<file path="src/rtl/led_pattern_writer_if.sv">
// Write port of the dual-port LED pattern RAM.
// The pattern writer drives it as master; the RAM write side is the slave.
interface led_pattern_writer_if #(
  parameter int unsigned ADDR_WIDTH = 5,
  parameter int unsigned DATA_WIDTH = 4
);
  logic                  ram_we;
  logic [ADDR_WIDTH-1:0] ram_addr;
  logic [DATA_WIDTH-1:0] ram_wdata;

  modport master (output ram_we, output ram_addr, output ram_wdata);
  modport slave  (input  ram_we, input  ram_addr, input  ram_wdata);
endinterface

</file>
<file path="src/rtl/led_pattern_writer.sv">
// Debounces the write/clear push-buttons and fills the LED pattern RAM:
// one word per accepted write press, or a full zero sweep per clear press.
module led_pattern_writer #(
  parameter int unsigned ADDR_WIDTH      = 5,
  parameter int unsigned DATA_WIDTH      = 4,
  parameter int unsigned DEBOUNCE_CYCLES = 1000000
) (
  input  logic                  clk_i,
  input  logic                  rst_n,
  input  logic                  btn_wr_n,
  input  logic                  btn_clr_n,
  input  logic [DATA_WIDTH-1:0] sw_data,
  led_pattern_writer_if.master  ram_if,
  output logic [ADDR_WIDTH:0]   pat_len,
  output logic                  full,
  output logic                  busy
);
  localparam int unsigned DEPTH = 2 ** ADDR_WIDTH;
  localparam int unsigned LEN_W = ADDR_WIDTH + 1;
  localparam int unsigned CNT_W = $clog2(DEBOUNCE_CYCLES + 1);

  typedef enum logic [1:0] {IDLE, WRITE, CLEAR} state_t;

  // Button bit 0 = write, bit 1 = clear.
  logic [1:0]                  btn_s1_q, btn_s2_q;
  logic [DATA_WIDTH-1:0]       sw_s1_q, sw_s2_q;
  logic [1:0][CNT_W-1:0]       cnt_q, cnt_d;
  logic [1:0]                  acc_q, acc_d, acc_prev_q, press_q;

  state_t                      state_q;
  logic [ADDR_WIDTH-1:0]       ptr_q;
  logic [LEN_W-1:0]            pat_len_q;
  logic [LEN_W-1:0]            len_inc;
  logic                        full_q, busy_q;
  logic                        ram_we_q;
  logic [ADDR_WIDTH-1:0]       ram_addr_q;
  logic [DATA_WIDTH-1:0]       ram_wdata_q;

  // Two-flop synchronizers; buttons reset to the released level.
  always_ff @(posedge clk_i or negedge rst_n) begin
    if (!rst_n) begin
      btn_s1_q <= 2'b11;
      btn_s2_q <= 2'b11;
      sw_s1_q  <= '0;
      sw_s2_q  <= '0;
    end else begin
      btn_s1_q <= {btn_clr_n, btn_wr_n};
      btn_s2_q <= btn_s1_q;
      sw_s1_q  <= sw_data;
      sw_s2_q  <= sw_s1_q;
    end
  end

  // Accept a new level only after it has differed for DEBOUNCE_CYCLES cycles.
  always_comb begin
    cnt_d = '0;
    acc_d = acc_q;
    for (int b = 0; b < 2; b++) begin
      if (btn_s2_q[b] != acc_q[b]) begin
        if (cnt_q[b] == CNT_W'(DEBOUNCE_CYCLES - 1)) begin
          acc_d[b] = btn_s2_q[b];
        end else begin
          cnt_d[b] = cnt_q[b] + CNT_W'(1);
        end
      end
    end
  end

  always_ff @(posedge clk_i or negedge rst_n) begin
    if (!rst_n) begin
      cnt_q      <= '0;
      acc_q      <= 2'b11;
      acc_prev_q <= 2'b11;
      press_q    <= 2'b00;
    end else begin
      cnt_q      <= cnt_d;
      acc_q      <= acc_d;
      acc_prev_q <= acc_q;
      press_q    <= acc_prev_q & ~acc_q;
    end
  end

  assign len_inc = pat_len_q + LEN_W'(1);

  // Clear has priority over write; events outside IDLE are dropped.
  always_ff @(posedge clk_i or negedge rst_n) begin
    if (!rst_n) begin
      state_q     <= IDLE;
      ptr_q       <= '0;
      pat_len_q   <= '0;
      full_q      <= 1'b0;
      busy_q      <= 1'b0;
      ram_we_q    <= 1'b0;
      ram_addr_q  <= '0;
      ram_wdata_q <= '0;
    end else begin
      ram_we_q <= 1'b0;
      case (state_q)
        IDLE: begin
          if (press_q[1]) begin
            state_q     <= CLEAR;
            busy_q      <= 1'b1;
            ram_we_q    <= 1'b1;
            ram_addr_q  <= '0;
            ram_wdata_q <= '0;
          end else if (press_q[0] && !full_q) begin
            state_q     <= WRITE;
            ram_we_q    <= 1'b1;
            ram_addr_q  <= ptr_q;
            ram_wdata_q <= sw_s2_q;
          end
        end
        WRITE: begin
          ptr_q     <= ptr_q + ADDR_WIDTH'(1);
          pat_len_q <= len_inc;
          full_q    <= (len_inc == LEN_W'(DEPTH));
          state_q   <= IDLE;
        end
        CLEAR: begin
          if (ram_addr_q == ADDR_WIDTH'(DEPTH - 1)) begin
            ptr_q     <= '0;
            pat_len_q <= '0;
            full_q    <= 1'b0;
            busy_q    <= 1'b0;
            state_q   <= IDLE;
          end else begin
            ram_we_q   <= 1'b1;
            ram_addr_q <= ram_addr_q + ADDR_WIDTH'(1);
          end
        end
        default: state_q <= IDLE;
      endcase
    end
  end

  assign ram_if.ram_we    = ram_we_q;
  assign ram_if.ram_addr  = ram_addr_q;
  assign ram_if.ram_wdata = ram_wdata_q;
  assign pat_len          = pat_len_q;
  assign full             = full_q;
  assign busy             = busy_q;
endmodule

</file>
<file path="src/flat_wrapper.sv">
// flat-port wrapper written by rule: the top's interface ports become plain ports
module led_pattern_writer_flat 
#(
  parameter int unsigned ADDR_WIDTH      = 5,
  parameter int unsigned DATA_WIDTH      = 4,
  parameter int unsigned DEBOUNCE_CYCLES = 1000000
)
  (clk_i, rst_n, btn_wr_n, btn_clr_n, sw_data, pat_len, full, busy, ram_if_ram_we, ram_if_ram_addr, ram_if_ram_wdata);
  led_pattern_writer_if #(.ADDR_WIDTH(ADDR_WIDTH), .DATA_WIDTH(DATA_WIDTH)) ram_if_i ();
  input  logic clk_i;
  input  logic rst_n;
  input  logic btn_wr_n;
  input  logic btn_clr_n;
  input  logic [DATA_WIDTH-1:0] sw_data;
  output logic [ADDR_WIDTH:0] pat_len;
  output logic full;
  output logic busy;
  output wire logic [$bits(ram_if_i.ram_we)-1:0] ram_if_ram_we;
  output wire logic [$bits(ram_if_i.ram_addr)-1:0] ram_if_ram_addr;
  output wire logic [$bits(ram_if_i.ram_wdata)-1:0] ram_if_ram_wdata;
  assign ram_if_ram_we = ram_if_i.ram_we;
  assign ram_if_ram_addr = ram_if_i.ram_addr;
  assign ram_if_ram_wdata = ram_if_i.ram_wdata;
  led_pattern_writer #(.ADDR_WIDTH(ADDR_WIDTH), .DATA_WIDTH(DATA_WIDTH), .DEBOUNCE_CYCLES(DEBOUNCE_CYCLES)) u_core (.clk_i(clk_i), .rst_n(rst_n), .btn_wr_n(btn_wr_n), .btn_clr_n(btn_clr_n), .sw_data(sw_data), .ram_if(ram_if_i), .pat_len(pat_len), .full(full), .busy(busy));
endmodule
</file>
<file path="config.mk">
export PLATFORM = asap7
export DESIGN_NAME = led_pattern_writer_flat
export DESIGN_NICKNAME = d
export VERILOG_FILES = /design/src/rtl/led_pattern_writer_if.sv /design/src/rtl/led_pattern_writer.sv /design/src/flat_wrapper.sv
export SDC_FILE = /design/constraint.sdc
export NUM_CORES = 1
export LEC_CHECK = 0
export ABC_AREA = 1
export BUFFER_PORTS_ARGS = -buffer_cell BUFx2_ASAP7_75t_R
export CAP_MARGIN = 20
export CORE_MARGIN = 1
export CORE_UTILIZATION = 50
export CORNER = BC
export DETAILED_ROUTE_END_ITERATION = 8
export PLACE_DENSITY = 0.73
export SYNTH_ARGS = -nofsm -noshare
export SYNTH_HDL_FRONTEND = slang
export SYNTH_SLANG_ARGS = --single-unit
export TNS_END_PERCENT = 100
</file>
<file path="constraint.sdc">
# times in ps, capacitances in fF
create_clock -name clk_i -period 230 [get_ports clk_i]
set_clock_uncertainty 10 [all_clocks]
set_input_delay 0 -clock clk_i [delete_from_list [all_inputs] [get_ports clk_i]]
set_output_delay 0 -clock clk_i [all_outputs]
set_load 2 [all_outputs]
</file>
Word level (Yosys, flattened, before mapping)
Index checks and enable logic that the tools add are counted.

storage, ports and cells
  bits in registers = 83
  input port bits = 8
  output and inout bits = 18
  word-level logic and storage cells = 76

cells by class
  add/sub/neg operators = 5
  equal/unequal tests = 12
  muxes and demuxes = 26
  bitwise gates (word level) = 2
  reduce and logical (&&, ||, !) cells = 13

operator list
  kind                                                             count
  20-bit 2-to-1 mux                                                4
  20-bit by 1-bit adder with 20-bit output, second input constant  2
  20-bit == test, second input constant                            2
  5-bit 2-to-1 mux                                                 4
  5-bit one-hot mux with 2 select lines                            2
  6-bit one-hot mux with 2 select lines                            1
  5-bit by 1-bit adder with 5-bit output, second input constant    2
  2-bit AND reduction                                              5
  4-bit 2-to-1 mux                                                 2
  6-bit by 1-bit adder with 6-bit output, second input constant    1
  6-bit == test, second input constant                             1
  2-bit 2-to-1 mux                                                 3
  6-bit 2-to-1 mux                                                 1
  1-bit one-hot mux with 2 select lines                            3
  3-bit AND reduction                                              2
  2-bit nonzero test                                               3
  5-bit == test, second input constant                             1
  1-bit 2-to-1 mux                                                 5
  2-bit by 1-bit != test with 1-bit output, second input constant  2
  2-bit one-hot mux with 2 select lines                            1
  3-bit by 1-bit != test with 1-bit output, second input constant  1
  2-bit bitwise AND                                                1
  2-bit by 1-bit == test with 1-bit output, second input constant  1
  2-bit == test, second input constant                             1
  6 further kinds                                                  7

Logic depth before layout (Yosys ltp)
Gate-level depths: netlist (run 1).

  word-level depth = 5
  mapped depth = 8
  mapped depth without buffers = 8

Worst setup path after synthesis (run 1)
No wires, ideal clock.

  path type = reg2reg
  start = register u_core.cnt_q[6] in the netlist's numbering
  end = register u_core.cnt_q[9] in the netlist's numbering
  library setup time = 15.0 ps
  data arrival time = 159.5 ps
  data required time = 205.0 ps
  slack = 45.5 ps
  cell stages (with the launch flop) = 7
  path buffers = 0
  period minus slack after synthesis = 184.5 ps
  cell sequence = DFFASRHQNx1 -> NOR2x1 -> NAND2x1 -> NOR2x2 -> NAND2x1 -> XNOR2x2 -> NOR2x2

RTL lines
  item                      RTL line                  RTL
  start: declaration        led_pattern_writer.sv:27  logic [1:0][CNT_W-1:0] cnt_q, cnt_d;
  start signal: assignment  led_pattern_writer.sv:76  cnt_q <= cnt_d;

==> results.json, run 1 <==
{
  "arrival_ps": 225,
  "finalSetupViolations": 0,
  "p_leak_nw": 35.2,
  "cp.buffers_inverters": 1,
  "synth_cells": 464,
  "ys_types": 29,
  "die_h_um": 13.6,
  "grt_usage_pct": 7.88,
  "avgSynthCellArea_um2": 0.146,
  "clkTransAtPathRegs_ps": 20,
  "worstPathMaxFanout": 9,
  "ir_drop_uv": 3560,
  "drt_first_iter_violations": 49,
  "drtPass1Iterations": 4,
  "hold_ws_ps": 3.57,
  "critPathSlowestCell": "DFFASRHQNx1",
  "ys.warnings.count": 1,
  "routed_wl_mm": 1.09,
  "num_vias": 4322,
  "htreeDepth": 3,
  "crit_cells": 6,
  "ant_nets": 0,
  "clockBufferDepth": 2,
  "r2r_end": "u_core.cnt_q[37]$_DFF_PN0_",
  "hold_path.class": "in2async",
  "first_global_vias": 4225,
  "drive_gt1_share_pct": 22.1,
  "min_period_ps": 200,
  "clockRootBuffer": "BUFx4",
  "io_buffers": 25,
  "cp_top_family": "simple AND/OR/NAND/NOR gates",
  "hpwl_um": 804,
  "status": "complete, no violations",
  "core-area_um2": 131,
  "crit_start": "u_core.cnt_q[20]$_DFF_PN0_",
  "r2r-start": "u_core.cnt_q[20]$_DFF_PN0_",
  "insertion_delay_ps": 49,
  "grt_start_max_net_pins": 30,
  "fmax_ghz": 4.99,
  "start_util_pct": 51.5,
  "cp-endpoint": "u_core.cnt_q[37]$_DFF_PN0_",
  "tns_ps": 0,
  "placedCellCount": 651,
  "yosysSeqAreaShare_pct": 46.6,
  "cts.sinks": 83,
  "fillers": 681,
  "cp-start-kind": "register",
  "slew_headroom_pct": 64.7,
  "via_per_inst": 6.10,
  "post-route-period-util_pct": 87.1,
  "crit_chain": "NOR2x2, NAND2x2, INVx6, NAND3x2, OAI21x1, AOI21x1",
  "ios": 26,
  "die_x_um": 13.6,
  "utilization_pct": 61.2,
  "ys_seq_elements": 83,
  "row_count": 42,
  "fp.dieArea_um2": 186,
  "crit_type": "reg2reg",
  "grt.overflow.total": 0,
  "tritoncts": "done",
  "dp_slack_ps": 35.7,
  "rsz0062_at_grt": "false",
  "reg2reg_slack_ps": 30,
  "area_growth_syn_to_layout_pct": 18.7,
  "cp_data_required_time_ps": 254,
  "gp_congestion": 0.529,
  "diodes": 0,
  "crit_path_max_incr_delay_ps": 55,
  "maxCapViolations": 0,
  "drc_errors": 0,
  "wl_per_cell_um": 1.54,
  "power.density_mw_per_mm2": 9060,
  "tightest_slew_ps": 113,
  "finalHoldViolCount": 0,
  "netlist_area_um2": 67.5,
  "reg2reg_depth": 6,
  "fin_ws_ps": 29.8,
  "cp-end-kind": "register",
  "nets": 627,
  "slew_viol_final": 0,
  "cts_buffers": 9,
  "grt_pass1_wl_mm": 1.88,
  "fin_cells": 708
}
## where the power goes
part           internal, mW  total [mW]  switching, mW
Combinational        0.0222      0.0625         0.0402
Clock                 0.119       0.336          0.217
Sequential            0.322       0.328        0.00576
## metrics by stage
stage	instance area, µm²	total power, mW
5_1_grt	80.2	0.753
6_report	80.2	0.726
3_3_place_gp	75.1	0.384
2_1_floorplan	71.1	0.367
4_1_cts	80.2	0.732
3_5_place_dp	75.1	0.385
## area by class of cell
| cell class | instances | area (µm²) | area share (%) |
|---|---|---|---|
| Clock inverter | 7 | 1.12 | 1.40 |
| Clock buffer | 9 | 0.919 | 1.15 |
| Timing Repair Buffer | 71 | 5.25 | 6.55 |
| Multi-Input combinational cell | 287 | 31.5 | 39.3 |
| Tap cell | 84 | 2.45 | 3.06 |
| Tie cell | 83 | 3.63 | 4.53 |
| Inverter | 84 | 3.86 | 4.82 |
| Sequential cell | 83 | 31.5 | 39.3 |
## cells in the final DEF, fill, tap and decap left out, types with 3 or more instances in the layout
cell type	Yosys	layout
AOI21x1	23	23
NAND3x1	22	22
INVx2	8	8
AND3x1	19	19
NOR2x2	7	7
NAND2x1	51	51
DFFASRHQNx1	83	83
NOR3x1	11	11
TIEHIx1	1	83
BUFx4	0	9
AOI22x1	3	3
OAI21x1	29	29
AND2x2	9	9
AO21x1	20	20
BUFx3	2	5
XOR2x2	5	5
NAND2x2	7	7
OA21x2	5	5
INVx5	0	3
BUFx2	7	66
NOR2x1	59	59
OR2x2	4	4
OAI22x1	5	5
INVx1	75	75
## worst min-delay path by stage
stage | slack (ps) | from | cells after the start | end
2_1_floorplan | -36 | rst_n | 0 | u_core.acc_prev_q[0]$_DFF_PN1_
5_1_grt | 3 | rst_n | 6 | u_core.cnt_q[12]$_DFF_PN0_
3_5_place_dp | -9 | sw_data[1] | 1 | u_core.sw_s1_q[1]$_DFF_PN0_
3_3_place_gp | -9 | sw_data[3] | 1 | u_core.sw_s1_q[3]$_DFF_PN0_
4_1_cts | 3 | rst_n | 6 | u_core.cnt_q[12]$_DFF_PN0_
6_report | 4 | rst_n | 5 | u_core.ptr_q[3]$_DFFE_PN0P_
## repair_timing
action                                 in CTS  in global routing
hold buffers                               41                  0
endpoints found under the hold margin      35                  0
setup buffers                               0                  0
gates resized for setup                     0                  0
## layer usage
| metal | track usage [%] | wire length, µm | vias to the layer above |
|---|---|---|---|
| M1 | - | - | 1680 |
| M2 | 17.7 | 417 | 2459 |
| M4 | 1.82 | 77 | 30 |
| M3 | 16.5 | 570 | 153 |
| M6 | 0 | 0 | 0 |
| M7 | 0 | 0 | - |
| M5 | 2.54 | 24 | 0 |
## flip-flops by register name (all words and copies together), names as in the netlist, 4 cells and up
signal and cells:
u_core.cnt_q 40, u_core.pat_len 6, u_core.ptr_q 5, u_core.ram_if.ram_addr 5, u_core.ram_if.ram_wdata 4, u_core.sw_s1_q 4
u_core.sw_s2_q 4
## logic make-up after synthesis
family	synth area share [%]
buf+inv	6.74
simple gates	30.8
other cells	0.0648
compound gates	14.4
flops	46.6
xor+xnor	1.43
## synth_stat cells
cell / n / area [µm²]
DFFASRHQNx1: 83 / 31.5
INVx1: 75 / 3.28
NOR2x1: 59 / 5.16
NAND2x1: 51 / 4.46
OAI21x1: 29 / 3.38
AOI21x1: 23 / 2.68
NAND3x1: 22 / 3.53
AO21x1: 20 / 1.75
AND3x1: 19 / 1.66
NOR3x1: 11 / 1.76
AND2x2: 9 / 0.787
INVx2: 8 / 0.467
BUFx2: 7 / 0.510
NAND2x2: 7 / 1.02
NOR2x2: 7 / 1.02
OA21x2: 5 / 0.510
OAI22x1: 5 / 0.729
XOR2x2: 5 / 0.802
OR2x2: 4 / 0.350
AOI22x1: 3 / 0.437
BUFx3: 2 / 0.175
NAND3x2: 2 / 0.583
OR4x1: 2 / 0.204
AND2x4: 1 / 0.146
AO31x2: 1 / 0.233
INVx6: 1 / 0.117
OR3x1: 1 / 0.0875
TIEHIx1: 1 / 0.0437
XNOR2x2: 1 / 0.160
## worst reg2reg max path: cells and delay by family, from the launching register on
family / cells / stage delay [ps]
buffers and inverters: 1 / 14
DFF: 1 / 55
AOI/OAI and AO/OA: 2 / 49
and+or+nand+nor: 3 / 59
(Power assumes the default switching activity.)
==> run 2: changes to the inputs <==
- CTS_BUF_LIST: default -> BUFx8_ASAP7_75t_R
==> run 2 against run 1 <==
Compared with the run above: cell count down 0.85%; hold slack worse by 3.5 ps; critical path type unchanged; global-route usage up 0.086 points; power up 12%; highest routed layer unchanged; worst setup slack better by 0.19 ps; register-to-register slack about the same; largest cell class unchanged; clock power is 27% higher; first-iteration DRC count is 14% lower; via count decreased by 0.95%; sequential power about the same; core utilization up 0.17 points; die area is the same.
==> results.json, run 2 (synthesis gave the netlist of run 1 again) <==
{
  "multi_input_area_um2": 31.5,
  "drt_first_iter_violations": 42,
  "fillers": 674,
  "arrival_ps": 217,
  "ir_drop_uv": 4080,
  "clockRootBuffer": "BUFx8",
  "cts.sinks": 83,
  "clockBufferDepth": 2,
  "cp_data_required_time_ps": 247,
  "io_buffers": 25,
  "area_growth_syn_to_layout_pct": 19.0,
  "regArea_um2": 31.5,
  "reg2reg_slack_ps": 30,
  "cp-start-kind": "register",
  "place_area_um2": 75.1,
  "routed_wl_mm": 1.10,
  "largest_reg_flops": 40,
  "hpwl_um": 804,
  "start_util_pct": 51.5,
  "first_global_vias": 4191,
  "ctsResizeCount": 0,
  "cell_internal_pwr_mw": 0.546,
  "drive_gt1_share_pct": 21.4,
  "nets": 621,
  "swShare_pct": 33.1,
  "finalSetupViolations": 0,
  "r2r_end": "u_core.cnt_q[37]$_DFF_PN0_",
  "diodes": 0,
  "cts_buffers": 9,
  "rsz0062_at_grt": "false",
  "grt_pass1_wl_mm": 1.89,
  "grt_start_max_net_pins": 27,
  "tns_ps": 0,
  "p_comb_share_pct": 7.4,
  "worstPathMaxFanout": 9,
  "post-route-period-util_pct": 87.0,
  "grt_usage_pct": 7.97,
  "row_count": 42,
  "pwr-share-clk_pct": 52.2,
  "p_leak_nw": 35.6,
  "die_x_um": 13.6,
  "via_per_inst": 6.10,
  "mostFrequentLayoutCells": "DFFASRHQNx1 (83), TIEHIx1 (83), INVx1 (75)",
  "maxCapViolations": 0,
  "fmax_ghz": 5.00,
  "p_sw_mw": 0.271,
  "ios": 26,
  "power.density_mw_per_mm2": 10200,
  "reg2reg_depth": 6,
  "tritoncts": "done",
  "die_h_um": 13.6,
  "tightest_slew_ps": 99.3,
  "core-area_um2": 131,
  "slew_headroom_pct": 69.0,
  "grt.overflow.total": 0,
  "regMostFlops": "u_core.cnt_q",
  "slew_viol_final": 0,
  "min_period_ps": 200,
  "r2r-start": "u_core.cnt_q[20]$_DFF_PN0_",
  "hold_path.class": "in2async",
  "ant_nets": 0,
  "drtPass1Iterations": 3,
  "status": "complete, no violations",
  "power_mw": 0.817,
  "drc_errors": 0,
  "num_vias": 4281,
  "gp_congestion": 0.529,
  "fp.dieArea_um2": 186,
  "insertion_delay_ps": 43,
  "post-route-cell-area_um2": 80.4,
  "finalHoldViolCount": 0,
  "crit_type": "reg2reg",
  "clkTransAtPathRegs_ps": 18,
  "wl_per_cell_um": 1.57,
  "htreeDepth": 3,
  "cp-end-kind": "register",
  "p_seq_share_pct": 40.4
}
run 2: cell count changes in the layout (fill, tap and decap cells not counted):
| cell | change |
|---|---|
| BUFx2 | -6 |
| BUFx8 | +9 |
| BUFx4 | -9 |
run 2: worst max-delay path by stage:
stage,start,to,slack (ps),depth (start not counted)
2_1_floorplan,u_core.cnt_q[6]$_DFF_PN0_,u_core.cnt_q[9]$_DFF_PN0_,46,6
3_5_place_dp,u_core.cnt_q[20]$_DFF_PN0_,u_core.cnt_q[37]$_DFF_PN0_,36,6
6_report,u_core.cnt_q[20]$_DFF_PN0_,u_core.cnt_q[37]$_DFF_PN0_,30,6
5_1_grt,u_core.cnt_q[20]$_DFF_PN0_,u_core.cnt_q[36]$_DFF_PN0_,22,6
3_3_place_gp,u_core.ram_if.ram_addr[0]$_DFFE_PN0P_,u_core.ram_if.ram_addr[2]$_DFFE_PN0P_,38,5
4_1_cts,u_core.cnt_q[20]$_DFF_PN0_,u_core.cnt_q[37]$_DFF_PN0_,33,6
run 2: timing repair:
| item | 4_1_cts | 5_1_grt |
|---|---|---|
| setup buffers | 0 | 0 |
| hold buffers | 35 | 0 |
| endpoints found under the hold margin | 35 | 0 |
run 2: cell type report:
class / instances / share of cell area [%]
clock buffers: 9 / 1.96
flip-flops and latches: 83 / 39.1
multi-input cells: 287 / 39.1
repair buffers: 65 / 5.99
inverters: 84 / 4.81
clock inverters: 7 / 1.40
tie cells: 83 / 4.52
well taps: 84 / 3.05
run 2: routing by layer:
metal / vias to the layer above / routed length [µm] / share of wire, % / GRT usage, %
M5: 0 / 23 / 2.1 / 2.40
M7: - / 0 / 0 / 0
M4: 27 / 75 / 6.8 / 1.95
M3: 152 / 587 / 53 / 16.8
M2: 2434 / 417 / 38 / 17.8
M1: 1668 / - / - / -
M6: 0 / 0 / 0 / 0
run 2: stage by stage:
stage / hold slack [ps] / cells / worst slack [ps] / utilization (%)
after floorplan: -35.8 / 546 / 45.5 / -
after global placement: -8.93 / 651 / 38.1 / 57.3
after detailed placement: -8.88 / 651 / 35.7 / 57.3
after CTS: 1.17 / 702 / 32.5 / 61.3
after global routing: 1.26 / 702 / 21.9 / 61.3
final: 0.0914 / 702 / 29.9 / 61.3
run 2: power by group through the flow:
stage	combinational [mW]	clock (mW)	sequential (mW)
after floorplan	0.0294	0	0.338
after global placement	0.0460	0	0.338
after detailed placement	0.0464	0	0.338
after CTS	0.0598	0.432	0.330
after global routing	0.0645	0.450	0.330
final	0.0605	0.426	0.330
run 2: critical path, cell delays in order, from the launching register on:
cell	delay (ps)
DFFASRHQNx1	53
NOR2x2	14
NAND2x2	28
INVx6	11
NAND3x2	16
OAI21x1	28
AOI21x1	17
==> run 3: changes to the inputs <==
==> constraint.sdc (replaced) <==
# times in ps, capacitances in fF
create_clock -name clk_i -period 230 [get_ports clk_i]
set_clock_uncertainty 10 [all_clocks]
set_input_delay 34.5 -clock clk_i [delete_from_list [all_inputs] [get_ports clk_i]]
set_output_delay 34.5 -clock clk_i [all_outputs]
set_load 2 [all_outputs]
==> run 3 against run 2 <==
Compared with the run above: global-route usage is 0.44 points lower; non-clock buffer count is 21 lower; final area is 2.1% lower; power is 0.67% lower; combinational power is 14% lower; core utilization is 1.3 points lower; cell count is 3.0% lower; critical path depth is 1 lower; die area stayed put; fmax is 0.24% lower; highest routed layer unchanged.
==> results.json, run 3 (synthesis gave the netlist of run 1 again) <==
{
  "status": "complete, no violations",
  "crit_chain": "NOR2x1, NAND3x2, OAI21x1, AND2x4, OAI21x1",
  "p_seq_share_pct": 40.7,
  "mostFrequentLayoutCells": "DFFASRHQNx1 (83), TIEHIx1 (83), INVx1 (75)",
  "pwr-share-clk_pct": 52.9,
  "slew_viol_final": 0,
  "grt_start_max_net_pins": 27,
  "maxCapViolations": 0,
  "routed_wl_mm": 1.04,
  "clockBufferDepth": 2,
  "clockRootBuffer": "BUFx8",
  "tightest_slew_ps": 109,
  "slew_headroom_pct": 65.9,
  "power.density_mw_per_mm2": 10300,
  "fin_cells": 681,
  "first_global_vias": 3939,
  "via_per_inst": 6.15,
  "drtPass1Iterations": 3,
  "cts.sinks": 83,
  "r2r-start": "u_core.ram_if.ram_addr[0]$_DFFE_PN0P_",
  "min_to": "u_core.sw_s1_q[1]$_DFF_PN0_",
  "regMostFlops": "u_core.cnt_q",
  "min_period_ps": 201,
  "hpwl_um": 801,
  "tritoncts": "done",
  "fmax_ghz": 4.99,
  "postCtsSetupRepairBufs": 0,
  "num_vias": 4188,
  "insertion_delay_ps": 43,
  "grt_pass1_wl_mm": 1.79,
  "cp-start-kind": "register",
  "fillers": 676,
  "ant_nets": 0,
  "cp_common_cell": "OAI21x1",
  "whs_path_depth": 3,
  "cell_internal_pwr_mw": 0.554,
  "ctsResizeCount": 0,
  "fp.dieArea_um2": 186,
  "tns_ps": 0,
  "grt_usage_pct": 7.53,
  "hold_path.class": "in2reg",
  "cp-end-kind": "register",
  "start_util_pct": 51.5,
  "ir_drop_uv": 3990,
  "crit_type": "reg2reg",
  "diodes": 0,
  "nets": 600,
  "p_comb_share_pct": 6.4,
  "regArea_um2": 31.5,
  "critPathSlowestCell": "DFFASRHQNx1",
  "p_leak_nw": 34.8,
  "largest_reg_flops": 40,
  "cts_buffers": 9,
  "swShare_pct": 31.7,
  "io_buffers": 25,
  "row_count": 42,
  "hold_start": "sw_data[1]",
  "htreeDepth": 3,
  "p_sw_mw": 0.257,
  "finalSetupViolations": 0,
  "reg2reg_slack_ps": 29,
  "core-area_um2": 131,
  "area_growth_syn_to_layout_pct": 16.5,
  "post-route-period-util_pct": 87.2,
  "clkTransAtPathRegs_ps": 18,
  "reg2reg_depth": 5,
  "ios": 26,
  "crit_path_max_incr_delay_ps": 55,
  "worstPathMaxFanout": 6,
  "cp_data_required_time_ps": 247,
  "drive_gt1_share_pct": 18.6,
  "die_h_um": 13.6,
  "drt_first_iter_violations": 77,
  "finalHoldViolCount": 0,
  "die_x_um": 13.6,
  "arrival_ps": 218,
  "drc_errors": 0,
  "r2r_end": "u_core.ram_if.ram_addr[3]$_DFFE_PN0P_",
  "multi_input_area_um2": 31.5,
  "gp_congestion": 0.526,
  "rsz0062_at_grt": "false",
  "placedCellCount": 652,
  "cts_hold_buf": 13,
  "wl_per_cell_um": 1.53,
  "grt.overflow.total": 0
}
==> run 3: how the worst max path moves through the flow <==
stage                                                      from  slack (ps)  depth (start not counted)                                    end
after floorplan                       u_core.cnt_q[6]$_DFF_PN0_          46                          6              u_core.cnt_q[9]$_DFF_PN0_
after global placement    u_core.ram_if.ram_addr[0]$_DFFE_PN0P_          38                          5  u_core.ram_if.ram_addr[2]$_DFFE_PN0P_
after detailed placement             u_core.cnt_q[20]$_DFF_PN0_          36                          6             u_core.cnt_q[37]$_DFF_PN0_
after CTS                 u_core.ram_if.ram_addr[0]$_DFFE_PN0P_          33                          5  u_core.ram_if.ram_addr[3]$_DFFE_PN0P_
after global routing                 u_core.cnt_q[20]$_DFF_PN0_          24                          6             u_core.cnt_q[37]$_DFF_PN0_
final                     u_core.ram_if.ram_addr[0]$_DFFE_PN0P_          29                          5  u_core.ram_if.ram_addr[3]$_DFFE_PN0P_
==> run 3: cell type report <==
| cell class | count | share of cell area [%] |
|---|---|---|
| multi-input combinational | 287 | 40.0 |
| sequential | 83 | 40.0 |
| tap | 84 | 3.11 |
| tie | 83 | 4.61 |
| timing repair buffer | 44 | 4.19 |
| clock inverter | 6 | 0.982 |
| clock buffer | 10 | 2.22 |
| inverter | 84 | 4.91 |
==> run 3: critical path: cells and delay by family (launching register included) <==
family	cells	cell delay (ps)
flops	1	55
compound gates	2	38
simple gates	3	78
==> run 3: power groups by stage <==
stage               registers [mW]  clock network (mW)  logic, mW
global placement             0.338                   0     0.0466
global route                 0.330               0.452     0.0558
floorplan                    0.338                   0     0.0294
detailed placement           0.338                   0     0.0470
finish                       0.330               0.429     0.0521
CTS                          0.331               0.435     0.0519
==> run 3: per-layer routing <==
metal	track usage (%)	wire, µm	vias up
M5	2.47	26	0
M4	1.88	69	29
M3	15.6	543	167
M7	0	0	-
M2	16.9	402	2366
M1	-	-	1626
M6	0	0	0
==> run 3: through the flow <==
stage | area, µm² | power [mW] | setup slack (ps) | utilization, % | hold WS (ps)
CTS | 78.7 | 0.817 | 33.4 | 60.0 | 3.07
finish | 78.7 | 0.811 | 29.5 | 60.0 | 4.53
global placement | 75.2 | 0.385 | 38.0 | 57.4 | 20.9
detailed placement | 75.2 | 0.385 | 35.9 | 57.4 | 21.1
global route | 78.7 | 0.838 | 24.0 | 60.0 | 2.19
floorplan | 71.1 | 0.367 | 45.5 | - | -1.29
